## config.mk

```make
export PLATFORM = ihp-sg13g2
export DESIGN_NAME = carry8_pipe_adder
export DESIGN_NICKNAME = d
export VERILOG_FILES = /design/src/rtl/carry8_pipe_adder.sv
export SDC_FILE = /design/constraint.sdc
export NUM_CORES = 1
export LEC_CHECK = 0
export BUFFER_PORTS_ARGS = -buffer_cell sg13g2_buf_1
export CAP_MARGIN = 5
export CORE_AREA = 18 18 201 204
export CTS_BUF_LIST = sg13g2_buf_2
export CTS_CLUSTER_DIAMETER = 40
export DETAILED_ROUTE_END_ITERATION = 12
export DIE_AREA = 0 0 219 222
export HOLD_SLACK_MARGIN = 0.06
export PLACE_DENSITY = 0.91
export SLEW_MARGIN = 20
export SYNTH_ARGS = -nofsm -noshare
export SYNTH_HDL_FRONTEND = slang
export SYNTH_HIERARCHICAL = 1
export SYNTH_SLANG_ARGS = --single-unit
```

## constraint.sdc

```tcl
create_clock -name CLK -period 1.6 [get_ports CLK]
set_input_delay 0.4 -clock CLK [delete_from_list [all_inputs] [get_ports CLK]]
set_output_delay 0.4 -clock CLK [all_outputs]
set_load 0.02 [all_outputs]
```

## src/rtl/carry8_pipe_adder.sv

```systemverilog
// Pipelined W-bit adder/subtractor built from a chain of CARRY8 slices, one slice per
// stage, with the inter-slice carry registered and operands/results skewed to match.

module carry8_pipe_adder #(
    parameter int N_SLICES = 4
) (
    input  logic                  CLK,
    input  logic                  RSTN,
    input  logic                  CE,
    input  logic                  IN_VLD,
    input  logic [8*N_SLICES-1:0] A,
    input  logic [8*N_SLICES-1:0] B,
    input  logic                  CI,
    input  logic                  SUB,
    output logic                  OUT_VLD,
    output logic [8*N_SLICES-1:0] SUM,
    output logic                  CO,
    output logic                  OV
);
    localparam int W = 8 * N_SLICES;

    logic [W-1:0]        a_op;
    logic [W-1:0]        b_op;
    logic                cie_op;
    logic [N_SLICES:0]   vld;
    logic [N_SLICES-1:0] c_q;
    logic                ov_q;

    // B is inverted here so every stage below is a plain adder.
    always_ff @(posedge CLK or negedge RSTN) begin
        if (!RSTN) begin
            a_op   <= '0;
            b_op   <= '0;
            cie_op <= 1'b0;
        end else if (CE && IN_VLD) begin
            a_op   <= A;
            b_op   <= B ^ {W{SUB}};
            cie_op <= SUB | CI;
        end
    end

    always_ff @(posedge CLK or negedge RSTN) begin
        if (!RSTN) begin
            vld <= '0;
        end else if (CE) begin
            vld <= {vld[N_SLICES-1:0], IN_VLD};
        end
    end

    for (genvar k = 0; k < N_SLICES; k++) begin : g_slice
        logic [7:0] a_s;
        logic [7:0] b_s;
        logic [7:0] o_w;
        logic [7:0] co_w;
        logic [7:0] r_q;
        logic [7:0] res;
        logic       c_in;
        logic       c_r;
        logic       unused_co;

        if (k == 0) begin : g_noskew
            assign a_s  = a_op[7:0];
            assign b_s  = b_op[7:0];
            assign c_in = cie_op;
        end else begin : g_skew
            logic [7:0] a_sr [k];
            logic [7:0] b_sr [k];

            always_ff @(posedge CLK or negedge RSTN) begin
                if (!RSTN) begin
                    for (int i = 0; i < k; i++) begin
                        a_sr[i] <= '0;
                        b_sr[i] <= '0;
                    end
                end else if (CE) begin
                    a_sr[0] <= a_op[8*k +: 8];
                    b_sr[0] <= b_op[8*k +: 8];
                    for (int i = 1; i < k; i++) begin
                        a_sr[i] <= a_sr[i-1];
                        b_sr[i] <= b_sr[i-1];
                    end
                end
            end

            assign a_s  = a_sr[k-1];
            assign b_s  = b_sr[k-1];
            assign c_in = c_q[k-1];
        end

        CARRY8 #(
            .CARRY_TYPE ("SINGLE_CY8")
        ) u_carry8 (
            .CI     (c_in),
            .CI_TOP (1'b0),
            .DI     (a_s),
            .S      (a_s ^ b_s),
            .O      (o_w),
            .CO     (co_w)
        );

        always_ff @(posedge CLK or negedge RSTN) begin
            if (!RSTN) begin
                r_q <= '0;
                c_r <= 1'b0;
            end else if (CE) begin
                r_q <= o_w;
                c_r <= co_w[7];
            end
        end

        assign c_q[k]    = c_r;
        assign unused_co = ^co_w[6:0];

        if (k == N_SLICES - 1) begin : g_nodeskew
            assign res = r_q;

            // Carry into the MSB XOR carry out of the MSB, captured with the last carry.
            always_ff @(posedge CLK or negedge RSTN) begin
                if (!RSTN) begin
                    ov_q <= 1'b0;
                end else if (CE) begin
                    ov_q <= co_w[6] ^ co_w[7];
                end
            end
        end else begin : g_deskew
            logic [7:0] d_sr [N_SLICES-1-k];

            always_ff @(posedge CLK or negedge RSTN) begin
                if (!RSTN) begin
                    for (int i = 0; i < N_SLICES - 1 - k; i++) begin
                        d_sr[i] <= '0;
                    end
                end else if (CE) begin
                    d_sr[0] <= r_q;
                    for (int i = 1; i < N_SLICES - 1 - k; i++) begin
                        d_sr[i] <= d_sr[i-1];
                    end
                end
            end

            assign res = d_sr[N_SLICES-2-k];
        end

        assign SUM[8*k +: 8] = res;
    end

    assign OUT_VLD = vld[N_SLICES];
    assign CO      = c_q[N_SLICES-1];
    assign OV      = ov_q;

endmodule

// Behavioural CARRY8: 8-bit carry chain with per-bit propagate S and generate DI.
// DUAL_CY8 splits the chain into two 4-bit halves, the upper one fed from CI_TOP.
module CARRY8 #(
    parameter string CARRY_TYPE = "SINGLE_CY8"
) (
    input  logic       CI,
    input  logic       CI_TOP,
    input  logic [7:0] DI,
    input  logic [7:0] S,
    output logic [7:0] O,
    output logic [7:0] CO
);
    localparam bit DUAL = (CARRY_TYPE == "DUAL_CY8");

    logic unused_top;

    always_comb begin
        logic c;
        c  = CI;
        O  = '0;
        CO = '0;
        for (int i = 0; i < 8; i++) begin
            if (i == 4 && DUAL) begin
                c = CI_TOP;
            end
            O[i]  = S[i] ^ c;
            c     = S[i] ? c : DI[i];
            CO[i] = c;
        end
    end

    assign unused_top = CI_TOP;

endmodule

```

### Word level (Yosys, flattened, before mapping)

Cells that the tools add are included.

| word-level totals | value |
|---|---|
| logic and storage cells | 103 |
| input bits | 70 |
| register bits after elaboration | 251 |

| operators by class | value |
|---|---|
| bitwise logic cells | 39 |
| reductions and logical operators | 1 |
| multiplexer cells | 32 |

Operator list:

| kind | number |
|---|---|
| $xor A1 B1 Y1 | 33 |
| $mux W1 | 32 |
| $xor A32 B32 Y32 | 1 |
| $xor A8 B8 Y8 | 4 |
| $logic_and A1 B1 Y1 | 1 |
| $or A1 B1 Y1 | 1 |

### Depth between registers and ports, before layout

Gate-level depths: netlist (run 1).

| depth | value |
|---|---|
| word-level depth | 10 |
| gate-level depth with buffers | 8 |
| mapped depth without buffers | 8 |

### Hierarchy

Netlist (run 1), hierarchy kept.

Modules (own cells, without submodules):

| module | cells each | area each (um^2) | times used |
|---|---|---|---|
| carry8_pipe_adder | 620 | 18399.8 | 1 |
| CARRY8 | 32 | 359.2 | 4 |

### Least setup slack after synthesis (run 1)

OpenSTA, ideal clock, no wires.

| path | value |
|---|---|
| kind | register -> register |
| start | register g_slice[3].g_skew.a_sr, in the netlist g_slice[3].a_s[2] |
| end | register ov_q (netlist: OV) |
| period minus slack after synthesis | 1.389 ns |
| buffers on the path | 0 |
| cell stages (with the launch flop) | 9 |
| arrival | 1.262 ns |
| required time | 1.473 ns |
| setup slack | 0.211 ns |
| cell sequence | dfrbpq_1 -> xor2_1 -> nor2_1 -> a22oi_1 -> nand3_1 -> a221oi_1 -> mux2_2 -> xnor2_1 -> a21oi_1 |

| on the way | value |
|---|---|
| word-level cells in the longest chain between the ends | 8 |

Ends and longest elaborated chain:

| what | line | RTL |
|---|---|---|
| start, declared | 66 | `logic [7:0] a_sr [k];` |
| start signal, assigned by index | 79 | `a_sr[i] <= a_sr[i-1];` |
| $xor A8 B8 Y8 | 96 | `.S (a_s ^ b_s),` |
| $mux W1 (*) (5 in a row) | 179 | `c = S[i] ? c : DI[i];` |
| named net g_slice[3].co_w[6] | 54 | `logic [7:0] co_w;` |
| $mux W1 (*) | 179 |  |
| named net g_slice[3].co_w[7] | 54 |  |
| $xor A1 B1 Y1 (*) | 122 | `ov_q <= co_w[6] ^ co_w[7];` |
| end signal, assigned | 122 |  |
| end, declared | 27 | `logic ov_q;` |

Mark *: on every way through the listed nets, which the timed path passes. The rest lies on a longest branch.
A chain may end at the register's enable or synchronous reset.

### Worst setup path after layout (run 1)

| path | value |
|---|---|
| start | register g_slice[3].g_skew.a_sr, in the netlist g_slice[3].a_s[1] |
| end | register g_slice[3].r_q[7] |

| on the way | value |
|---|---|
| word-level cells in the longest chain between the ends | 8 |

Ends and longest elaborated chain:

| what | line | RTL |
|---|---|---|
| $xor A8 B8 Y8 | 96 |  |
| $mux W1 (*) (6 in a row) | 179 |  |
| named net g_slice[3].co_w[6] | 54 |  |
| $xor A1 B1 Y1 (*) | 178 | `O[i] = S[i] ^ c;` |
| named net g_slice[3].o_w[7] | 53 | `logic [7:0] o_w;` |
| end signal, assigned | 106 | `r_q <= o_w;` |
| end, declared | 55 | `logic [7:0] r_q;` |

Marked as above.

==> results of run 1 <==
final cells by class:
type	instances	area, um2
Sequential cell	251	12300
Fill cell	1444	11400
Multi-Input combinational cell	443	6920
Timing Repair Buffer	215	1810
Clock inverter	24	227
Clock buffer	49	445
Inverter	5	27.2
state kept, by name, summed over array words and instances (netlist names):
| register | flops |
|---|---|
| a_op | 32 |
| b_op | 32 |
| g_slice.g_deskew.d_sr | 32 |
| g_slice.r_q | 32 |
| g_slice.a_s | 24 |
| g_slice.b_s | 24 |
| g_slice.g_skew.a_sr | 24 |
| g_slice.g_skew.b_sr | 24 |
| g_slice.res | 16 |
| vld | 5 |
| g_slice.c_r | 3 |
| CO | 1 |
| OV | 1 |
| cie_op | 1 |
final timing paths:
path | start | end | slack [ps] | cells after the start
max in group asynchronous | RSTN | b_op[2] | 510 | 4
min in group asynchronous | RSTN | b_op[18] | 540 | 2
min | A[23] | a_op[23] | 140 | 2
max reg2reg | g_slice[3].a_s[1] | g_slice[3].r_q[7] | 100 | 8
min reg2reg | vld[0] | vld[0] | 300 | 2
max | g_slice[3].a_s[1] | g_slice[3].r_q[7] | 100 | 8
power breakdown:
group / switching [mW] / internal (mW)
clock: 1.46 / 0.732
combinational: 1.59 / 2.15
sequential: 0.745 / 11.0
metrics by stage:
step / instances / utilization, % / hold slack [ps] / cell area [um2] / total power [mW]
global route: 987 / 65.6 / 60.4 / 21700 / 18.4
finish: 987 / 65.6 / 136 / 21700 / 17.7
global placement: 905 / 63.4 / 279 / 21000 / 15.5
CTS: 981 / 65.5 / 117 / 21700 / 17.7
floorplan: 747 / - / 269 / 19800 / 14.6
detailed placement: 908 / 63.5 / 288 / 21000 / 15.6
layer usage:
metal   vias up  GRT usage, %
Metal3       26          11.3
Metal5        -             0
Metal2     2540          19.1
Metal4        0             0
Metal1     3220             -
worst register-to-register path: cells and delay by family, from the launching register on:
kind / cells / stage delay (ps)
muxes: 1 / 110
buffers and inverters: 1 / 150
AOI/OAI and AO/OA: 2 / 360
xor gates and xnor gates: 2 / 310
DFF: 1 / 240
and+or+nand+nor: 2 / 230
layout by cell type (no fill, tap or decap), types with 5 or more instances in the layout:
cell type and n:
a21oi_1 9, and2_1 8, buf_1 169, buf_2 82
buf_4 5, buf_8 7, dfrbpq_1 251, inv_1 10
inv_2 6, inv_4 11, mux2_1 253, mux2_2 8
nand2_1 8, nand3_1 8, nor2_1 25, xor2_1 96
==> flow_metrics.tcl, run 1 <==
set metrics [dict create \
    run_status "finished, final reports clean" \
    post_layout_min_period_ps 1500 \
    cts_root_buf "buf_2" \
    numPortBuffers 104 \
    worst_slew_pin_slew_ps 364 \
    ctsResizeCount 0 \
    worst_path_largest_cell_delay_ps 250 \
    cts_sinks 251 \
    chipWidth_um 219 \
    pin_count_of_the_biggest_net_entering_global_routing 9 \
    floorplan.tapcells 0 \
    relSlewSlack_pct 85.5 \
    static-leakage-power_nw 869 \
    worst_ir_drop_on_vdd_uv 9400 \
    pre_cts_ws_ps 17.5 \
    floorplan.initialDensity_pct 59.9 \
    tritoncts.num_buffers 49 \
    syn_avg_cell_area_um2 26.5 \
    route.detailed.drc 0 \
    htree_levels 3 \
    num_antenna_cells 0 \
    critical-path-top-cell-by-count "xor2_1" \
    antenna_left 0 \
    post-cts-setup-buffers 0 \
    die_height_um 222 \
    top_fanout_value_on_the_critical_path 4 \
    detailedRoute.firstIterationViolations 210 \
    crit_buf_inv 1 \
    detailroute.wirelength.metal3_um 11300 \
    cp-end-kind "register" \
    detail_route.vias_per_cell 5.86 \
    cp.arrival_ps 1840 \
    hold_path.class "in -> reg" \
    fanout_violations 0 \
    tritoncts "done" \
    setup_violations 0 \
    cap_viol_max_count 0 \
    final.setup_skew_ps 32.7 \
    critPathSlowestCell "a221oi_1" \
    route.metal4.wl_um 135 \
    area_delta_synth_final_pct 9.56 \
    worst-endpoint-required_ps 1940 \
    total_core_area_um2 33100 \
    post-route-period-util_pct 93.8 \
    grt_overflow 0 \
    worst_skew_pair.late_latency_ps 450 \
    cell_family_with_the_largest_share_of_critical_path_delay "compound AO/OA/AOI/OAI gates" \
    grt_usage_pct 7.37 \
    layout-drive-gt1-share_pct 12.9 \
    ctsLongestPathBuffers 3 \
    count_of_final_hold_check_violations 0 \
    grt_antenna_before_repair 0 \
    hold_buffers 0 \
    critical_path.startpoint_type "register" \
    syn_inst_count 747 \
    routabilityCongestion 0.503 \
    final-max-slew-violation-count 0 \
    vias 5786 \
    timing.setup.tns_ps 0 \
    synth.yosys.warnings 7 \
    drtPass1Iterations 4 \
    detail_route.wirelength.metal2_um 15200 \
    num_rows 48 \
    die-area_um2 48600 \
    fin_worst_setup_slack_ps 99.8 \
    num_io_pins 105 \
    wl_um 26700 \
    power_density_nw_per_um2 813 \
    drt-wirelength-per-cell_um 27.0 \
    dp_hpwl_um 20500 \
    achievable_clock_frequency_mhz 667 \
    nNetsFinal 1035 \
    timing_worst_setup_path_type "reg -> reg" \
    wire_length_of_the_first_global_routing_pass_um 42200 \
    highest-signal-layer "Metal4" \
    critical_path.cell_chain "xor2_1 -> nor2_1 -> a22oi_1 -> nand3_1 -> a221oi_1 -> buf_1 -> xor2_1 -> mux2_1" \
    grt_pass1_vias 6243 \
    synth.net_count 817 \
    summed_instance_area_of_the_synthesized_netlist_um2 19800 \
    cts.clk_slew.worst_paths_ps 90 \
]
Power figures use the tool's default switching activity.
==> inputs of run 2 (changes only) <==
--- a/config.mk
+++ b/config.mk
@@ -18,4 +18,3 @@
 export SYNTH_ARGS = -nofsm -noshare
 export SYNTH_HDL_FRONTEND = slang
-export SYNTH_HIERARCHICAL = 1
 export SYNTH_SLANG_ARGS = --single-unit
==> constraint.sdc (replaced) <==
create_clock -name CLK -period 1.6 [get_ports CLK]
set_input_delay 0.16 -clock CLK [delete_from_list [all_inputs] [get_ports CLK]]
set_output_delay 0.16 -clock CLK [all_outputs]
set_load 0.02 [all_outputs]
==> run 2 against run 1 <==
- first-iteration DRC count increased by 34%
- routed wire length increased by 14%
- critical path depth unchanged
- synthesized area decreased by 0.63%
- final cell count increased by 17%
- design area increased by 4.7%
- non-clock buffer count increased by 71
- clock power decreased by 3%
- hold slack got worse by 11 ps
- via count increased by 18%
==> flow_metrics.tcl, run 2 <==
set metrics [dict create \
    run_status "finished, final reports clean" \
    most_crowded_layer_after_global_routing "Metal2" \
    total_area_of_multi_input_combinational_cells_um2 6930 \
    grt_usage_pct 8.40 \
    timing_worst_setup_path_type "reg -> reg" \
    worst_slew_pin_slew_ps 272 \
    achievable_clock_frequency_mhz 679 \
    grt_pass1_vias 7230 \
    critical_path.startpoint_type "register" \
    cts_root_buf "buf_2" \
    finished_cell_area_um2 22800 \
    wire_length_of_the_first_global_routing_pass_um 48500 \
    die_height_um 222 \
    global_route_track_usage_on_metal3_pct 12.2 \
    detailedRoute.firstIterationViolations 282 \
    cts_sinks 251 \
    grt_antenna_before_repair 0 \
    layout.filler_cells 1389 \
    most-common-layout-cells "251 x dfrbpq_1, 200 x buf_1, 193 x mux2_1" \
    ys_seq_elements 251 \
    htree_levels 3 \
    synth.cells.most_frequent "251 x dfrbpq_1, 193 x mux2_1, 85 x xnor2_1, 63 x nand2_1, 60 x o21ai_1" \
    layout.cells.most_common "dfrbpq_1" \
    static-leakage-power_nw 820 \
    setup_violations 0 \
    cap_viol_max_count 0 \
    detail_route.vias_per_cell 5.93 \
    post_layout_min_period_ps 1470 \
    final.setup_skew_ps 23.7 \
    relSlewSlack_pct 89.2 \
    drtPass1Iterations 4 \
    worst-endpoint-required_ps 1910 \
    power_density_nw_per_um2 731 \
    synth.area.top_cells "dfrbpq_1 62%, mux2_1 18%, xnor2_1 6.3%" \
    final-max-slew-violation-count 0 \
    seq_total_area_yosys_pct 62.4 \
    count_of_final_hold_check_violations 0 \
    post_synth_mux_area_share_pct 17.8 \
    cp-end-kind "register" \
    post-route-period-util_pct 92.0 \
    grt_util_metal2_pct 22.4 \
    syn_avg_cell_area_um2 23.3 \
    nNetsFinal 1195 \
    footprint_of_the_flip_flops_and_latches_um2 12300 \
    synth_comb_area_leader "multiplexers" \
    cts.clk_slew.worst_paths_ps 80 \
    summed_instance_area_of_the_synthesized_netlist_um2 19700 \
    netlist.area_leader.share_pct 62.4 \
    yosys.area_share.xor_xnor_pct 7.07 \
    place_area_um2 21000 \
    top_fanout_value_on_the_critical_path 4 \
    drt-wirelength-per-cell_um 26.4 \
    ctsLongestPathBuffers 3 \
    route.detailed.drc 0 \
    yosys.cell_count.top_type "dfrbpq_1" \
    globalRoutemetal4Util_pct 0.230 \
    main_synth_ff_type "dfrbpq_1" \
    chipWidth_um 219 \
    tritoncts "done" \
    worst_ir_drop_on_vdd_uv 10600 \
    hold_ws_ps 124 \
    num_io_pins 105 \
    cp.arrival_ps 1790 \
    synth_simple_gate_area_share_pct 5.00 \
    ctsResizeCount 0 \
    synth.net_count 915 \
    wl_um 30400 \
    fanout_violations 0 \
    numPortBuffers 104 \
    grt_overflow 0 \
    cell_accounting_for_the_most_synthesized_area "dfrbpq_1" \
    num_rows 48 \
    ys_types 22 \
    dp_hpwl_um 22600 \
    synth.yosys.warnings 1 \
    antenna_left 0 \
    floorplan.tapcells 0 \
    pin_count_of_the_biggest_net_entering_global_routing 9 \
    floorplan.initialDensity_pct 59.5 \
    num_antenna_cells 0 \
    layout-drive-gt1-share_pct 7.47 \
    routabilityCongestion 0.509 \
    syn_inst_count 845 \
    synth_compound_gate_area_share_pct 5.30 \
    hold_path.class "in -> reg" \
    die-area_um2 48600 \
    worst_skew_pair.late_latency_ps 420 \
    tritoncts.num_buffers 48 \
    vias 6821 \
    total_core_area_um2 33100 \
    area_delta_synth_final_pct 15.5 \
]
## run 2: repair_timing
item | in CTS | in global routing
hold buffers | 67 | 0
setup buffers | 0 | 1
setup endpoints to repair | 0 | 1
endpoints found under the hold margin | 65 | 0
## run 2: critical path, cell delays in order (launching register included)
cell and delay [ps]:
dfrbpq_1 220, o21ai_1 150, nand3_1 150, a221oi_1 160
o21ai_1 140, o21ai_1 200, a21oi_2 110, xnor2_1 120
mux2_1 120
## run 2: power breakdown
group / total, mW / internal [mW] / switching, mW
clock network: 2.13 / 0.716 / 1.41
registers: 11.5 / 10.7 / 0.777
logic: 2.99 / 1.63 / 1.36
total: 16.6 / 13.1 / 3.55
## run 2: stage by stage
step	cells	utilization [%]	setup TNS [ps]	total power, mW	setup slack, ps
after floorplan	845	-	0	13.6	319
after global placement	1007	63.4	0	14.4	191
after detailed placement	1007	63.4	0	14.6	116
after CTS	1150	68.7	0	16.7	110
after global routing	1151	68.8	-45.8	17.3	-45.8
final	1151	68.8	0	16.6	128
## run 2: cell type report
| class | count | area share, % |
|---|---|---|
| Clock inverter | 27 | 0.949 |
| Clock buffer | 49 | 1.95 |
| Multi-Input combinational cell | 524 | 30.4 |
| Timing Repair Buffer | 286 | 12.3 |
| Sequential cell | 251 | 54.0 |
| Inverter | 14 | 0.335 |
## run 2: final timing paths
path                            cells past startpoint      from  slack (ps)           endpoint
worst min register to register                      2  b_op[20]         300           b_op[20]
min in group asynchronous                           2      RSTN         190  g_slice[3].a_s[0]
worst max register to register                      8    cie_op         130  g_slice[0].r_q[7]
worst min-delay path                                4    IN_VLD         120            a_op[0]
worst max-delay path                                8    cie_op         130  g_slice[0].r_q[7]
max in group asynchronous                           4      RSTN         940  g_slice[0].r_q[3]
## run 2: routing by layer
layer | wire length (um) | share of wire, %
Metal2 | 17700 | 58
Metal5 | 0 | 0
Metal3 | 12100 | 40
Metal4 | 631 | 2.1
## run 2: cell families (layout without fill, tap and decap cells)
logic type | Yosys count | in the layout
multiplexers | 193 | 193
XOR/XNOR | 96 | 96
buffers and inverters | 70 | 376
AO/OA/AOI/OAI | 110 | 110
flip-flops | 251 | 251
AND/OR/NAND/NOR | 125 | 125
==> inputs of run 3 (changes only) <==
--- a/config.mk
+++ b/config.mk
@@ -8,11 +8,11 @@
 export BUFFER_PORTS_ARGS = -buffer_cell sg13g2_buf_1
 export CAP_MARGIN = 5
-export CORE_AREA = 18 18 201 204
+export CORE_AREA = 18 18 257 260
 export CTS_BUF_LIST = sg13g2_buf_2
 export CTS_CLUSTER_DIAMETER = 40
 export DETAILED_ROUTE_END_ITERATION = 12
-export DIE_AREA = 0 0 219 222
+export DIE_AREA = 0 0 275 278
 export HOLD_SLACK_MARGIN = 0.06
-export PLACE_DENSITY = 0.91
+export PLACE_DENSITY = 0.61
 export SLEW_MARGIN = 20
 export SYNTH_ARGS = -nofsm -noshare
==> constraint.sdc (replaced) <==
create_clock -name CLK -period 1.6 [get_ports CLK]
set_input_delay 0.16 -clock CLK [delete_from_list [all_inputs] [get_ports CLK]]
set_output_delay 0.16 -clock CLK [all_outputs]
set_load 0.01 [all_outputs]
==> run 3 against run 2 <==
- register-to-register slack about the same
- utilization decreased by 28 points
- first-iteration DRC count decreased by 11%
- critical path depth unchanged
- critical path type unchanged
- critical endpoint unchanged
- largest power group unchanged
==> flow_metrics.tcl, run 3 (synthesis results as in run 2) <==
set metrics [dict create \
    whs_endpoint "b_op[6]" \
    top_fanout_value_on_the_critical_path 4 \
    num_antenna_cells 0 \
    post_layout_min_period_ps 1470 \
    cts_sinks 251 \
    numPortBuffers 104 \
    cap_viol_max_count 0 \
    pre_cts_ws_ps 123 \
    most-common-layout-cells "251 x dfrbpq_1, 193 x mux2_1, 192 x buf_1" \
    chipWidth_um 275 \
    critical_path.startpoint_type "register" \
    footprint_of_the_flip_flops_and_latches_um2 12300 \
    hold_ws_ps 99.5 \
    critical-path-top-cell-by-count "o21ai_1" \
    layout.filler_cells 3352 \
    fin_worst_setup_slack_ps 127 \
    place_area_um2 21100 \
    timing.reg2reg.setup_slack_ps 130 \
    worstSetupPathDepth 8 \
    grt_pass1_vias 7456 \
    timing.hold.worst_path_depth 3 \
    cts_root_buf "buf_2" \
    worst_path_largest_cell_delay_ps 230 \
    detailedRoute.firstIterationViolations 252 \
    count_of_final_hold_check_violations 0 \
    cp.arrival_ps 1810 \
    grt_usage_pct 5.40 \
    worst-endpoint-required_ps 1940 \
    static-leakage-power_nw 2250 \
    total_core_area_um2 56800 \
    htree_levels 3 \
    cell_family_with_the_largest_share_of_critical_path_delay "compound AO/OA/AOI/OAI gates" \
    relSlewSlack_pct 85.7 \
    detail_route.vias_per_cell 5.62 \
    nNetsFinal 1214 \
    final-max-slew-violation-count 0 \
    floorplan.tapcells 0 \
    vias 6683 \
    timing_worst_setup_path_type "reg -> reg" \
    layout-drive-gt1-share_pct 10.8 \
    grt_overflow 0 \
    tritoncts "done" \
    tritoncts.num_buffers 60 \
    critical_path.cell_chain "o21ai_1 -> nand3_1 -> a221oi_1 -> o21ai_1 -> o21ai_1 -> a21oi_2 -> xnor2_1 -> mux2_1" \
    layout.cells.most_common "dfrbpq_1" \
    die_height_um 278 \
    dp_hpwl_um 23000 \
    fanout_violations 0 \
    cts.clk_slew.worst_paths_ps 80 \
    wl_um 31300 \
    wire_length_of_the_first_global_routing_pass_um 49300 \
    hold_path.startpoint "SUB" \
    finished_cell_area_um2 23200 \
    reg2reg_from "b_op[0]" \
    cp-end-kind "register" \
    run_status "finished, final reports clean" \
    achievable_clock_frequency_mhz 679 \
    worst_skew_pair.late_latency_ps 460 \
    drt-wirelength-per-cell_um 26.3 \
    power_density_nw_per_um2 734 \
    setup_violations 0 \
    pin_count_of_the_biggest_net_entering_global_routing 9 \
    antenna_left 0 \
    num_io_pins 105 \
    r2r_cells 8 \
    area_delta_synth_final_pct 17.8 \
    crit_buf_inv 0 \
    ctsLongestPathBuffers 3 \
    die-area_um2 76500 \
    rr_endpoint "g_slice[0].r_q[7]" \
    num_rows 63 \
    floorplan.initialDensity_pct 34.7 \
    routabilityCongestion 0.499 \
    hold_path.class "in -> reg" \
    total_area_of_multi_input_combinational_cells_um2 6940 \
    route.detailed.drc 0 \
    worst_slew_pin_slew_ps 360 \
    post-route-period-util_pct 92.1 \
    drtPass1Iterations 4 \
    final.setup_skew_ps 22.4 \
    worst_ir_drop_on_vdd_uv 7300 \
    grt_antenna_before_repair 1 \
    critPathSlowestCell "dfrbpq_1" \
]
## run 3: cell count changes in the layout (fill, tap and decap cells not counted)
| cell | delta |
|---|---|
| nor4_2 | +1 |
| buf_2 | +27 |
| buf_1 | -8 |
| inv_8 | +5 |
| dlygate4sd3_1 | +2 |
| nor4_1 | -1 |
| inv_2 | -1 |
| inv_1 | +3 |
| inv_4 | +8 |
| buf_4 | +2 |
## run 3: metrics by stage
stage | setup TNS (ps) | power (mW) | std cells | utilization, %
2_1_floorplan | 0 | 13.5 | 845 | -
3_3_place_gp | 0 | 14.3 | 1011 | 37.1
3_5_place_dp | 0 | 14.4 | 1011 | 37.1
4_1_cts | 0 | 17.2 | 1187 | 40.8
5_1_grt | -0.504 | 17.9 | 1189 | 40.8
6_report | 0 | 17.0 | 1189 | 40.8
## run 3: worst max-delay path by stage
stage	startpoint	to	slack, ps
3_3_place_gp	b_op[0]	g_slice[0].r_q[7]	180
2_1_floorplan	b_op[0]	g_slice[0].r_q[7]	320
4_1_cts	b_op[0]	g_slice[0].r_q[7]	100
3_5_place_dp	b_op[0]	g_slice[0].r_q[7]	120
5_1_grt	g_slice[1].b_s[0]	g_slice[1].r_q[7]	-0.5
6_report	b_op[0]	g_slice[0].r_q[7]	130
## run 3: final cells by class
| class | count | share of cell area [%] |
|---|---|---|
| Sequential cell | 251 | 53.0 |
| Multi-Input combinational cell | 524 | 29.9 |
| Timing Repair Buffer | 293 | 12.5 |
| Clock buffer | 65 | 2.54 |
| Clock inverter | 42 | 1.74 |
| Inverter | 14 | 0.328 |
## run 3: worst reg2reg max path, stage delays in order (launching register included)
cell and delay [ps]:
dfrbpq_1 230, o21ai_1 150, nand3_1 140, a221oi_1 180, o21ai_1 140, o21ai_1 180
a21oi_2 100, xnor2_1 120, mux2_1 120
## run 3: power breakdown
part           switching, mW  internal (mW)
Sequential             0.724           10.7
Combinational           1.17           1.64
Clock                   1.74           1.02
Total                   3.64           13.4
## run 3: timing repair
| action | CTS | global route |
|---|---|---|
| endpoints found under the setup margin | 0 | 2 |
| setup buffers | 0 | 2 |
| resized for setup | 0 | 1 |
| hold buffers | 69 | 0 |
| endpoints found under the hold margin | 71 | 0 |
## run 3: per-layer routing
| layer | global-route usage (%) | routed length [um] | vias up | part of all wire (%) |
|---|---|---|---|---|
| Metal5 | 0 | 14 | - | 0.045 |
| Metal1 | - | - | 3723 | - |
| Metal4 | 0 | 183 | 2 | 0.58 |
| Metal3 | 8.88 | 14100 | 20 | 45 |
| Metal2 | 13.2 | 17000 | 2938 | 54 |
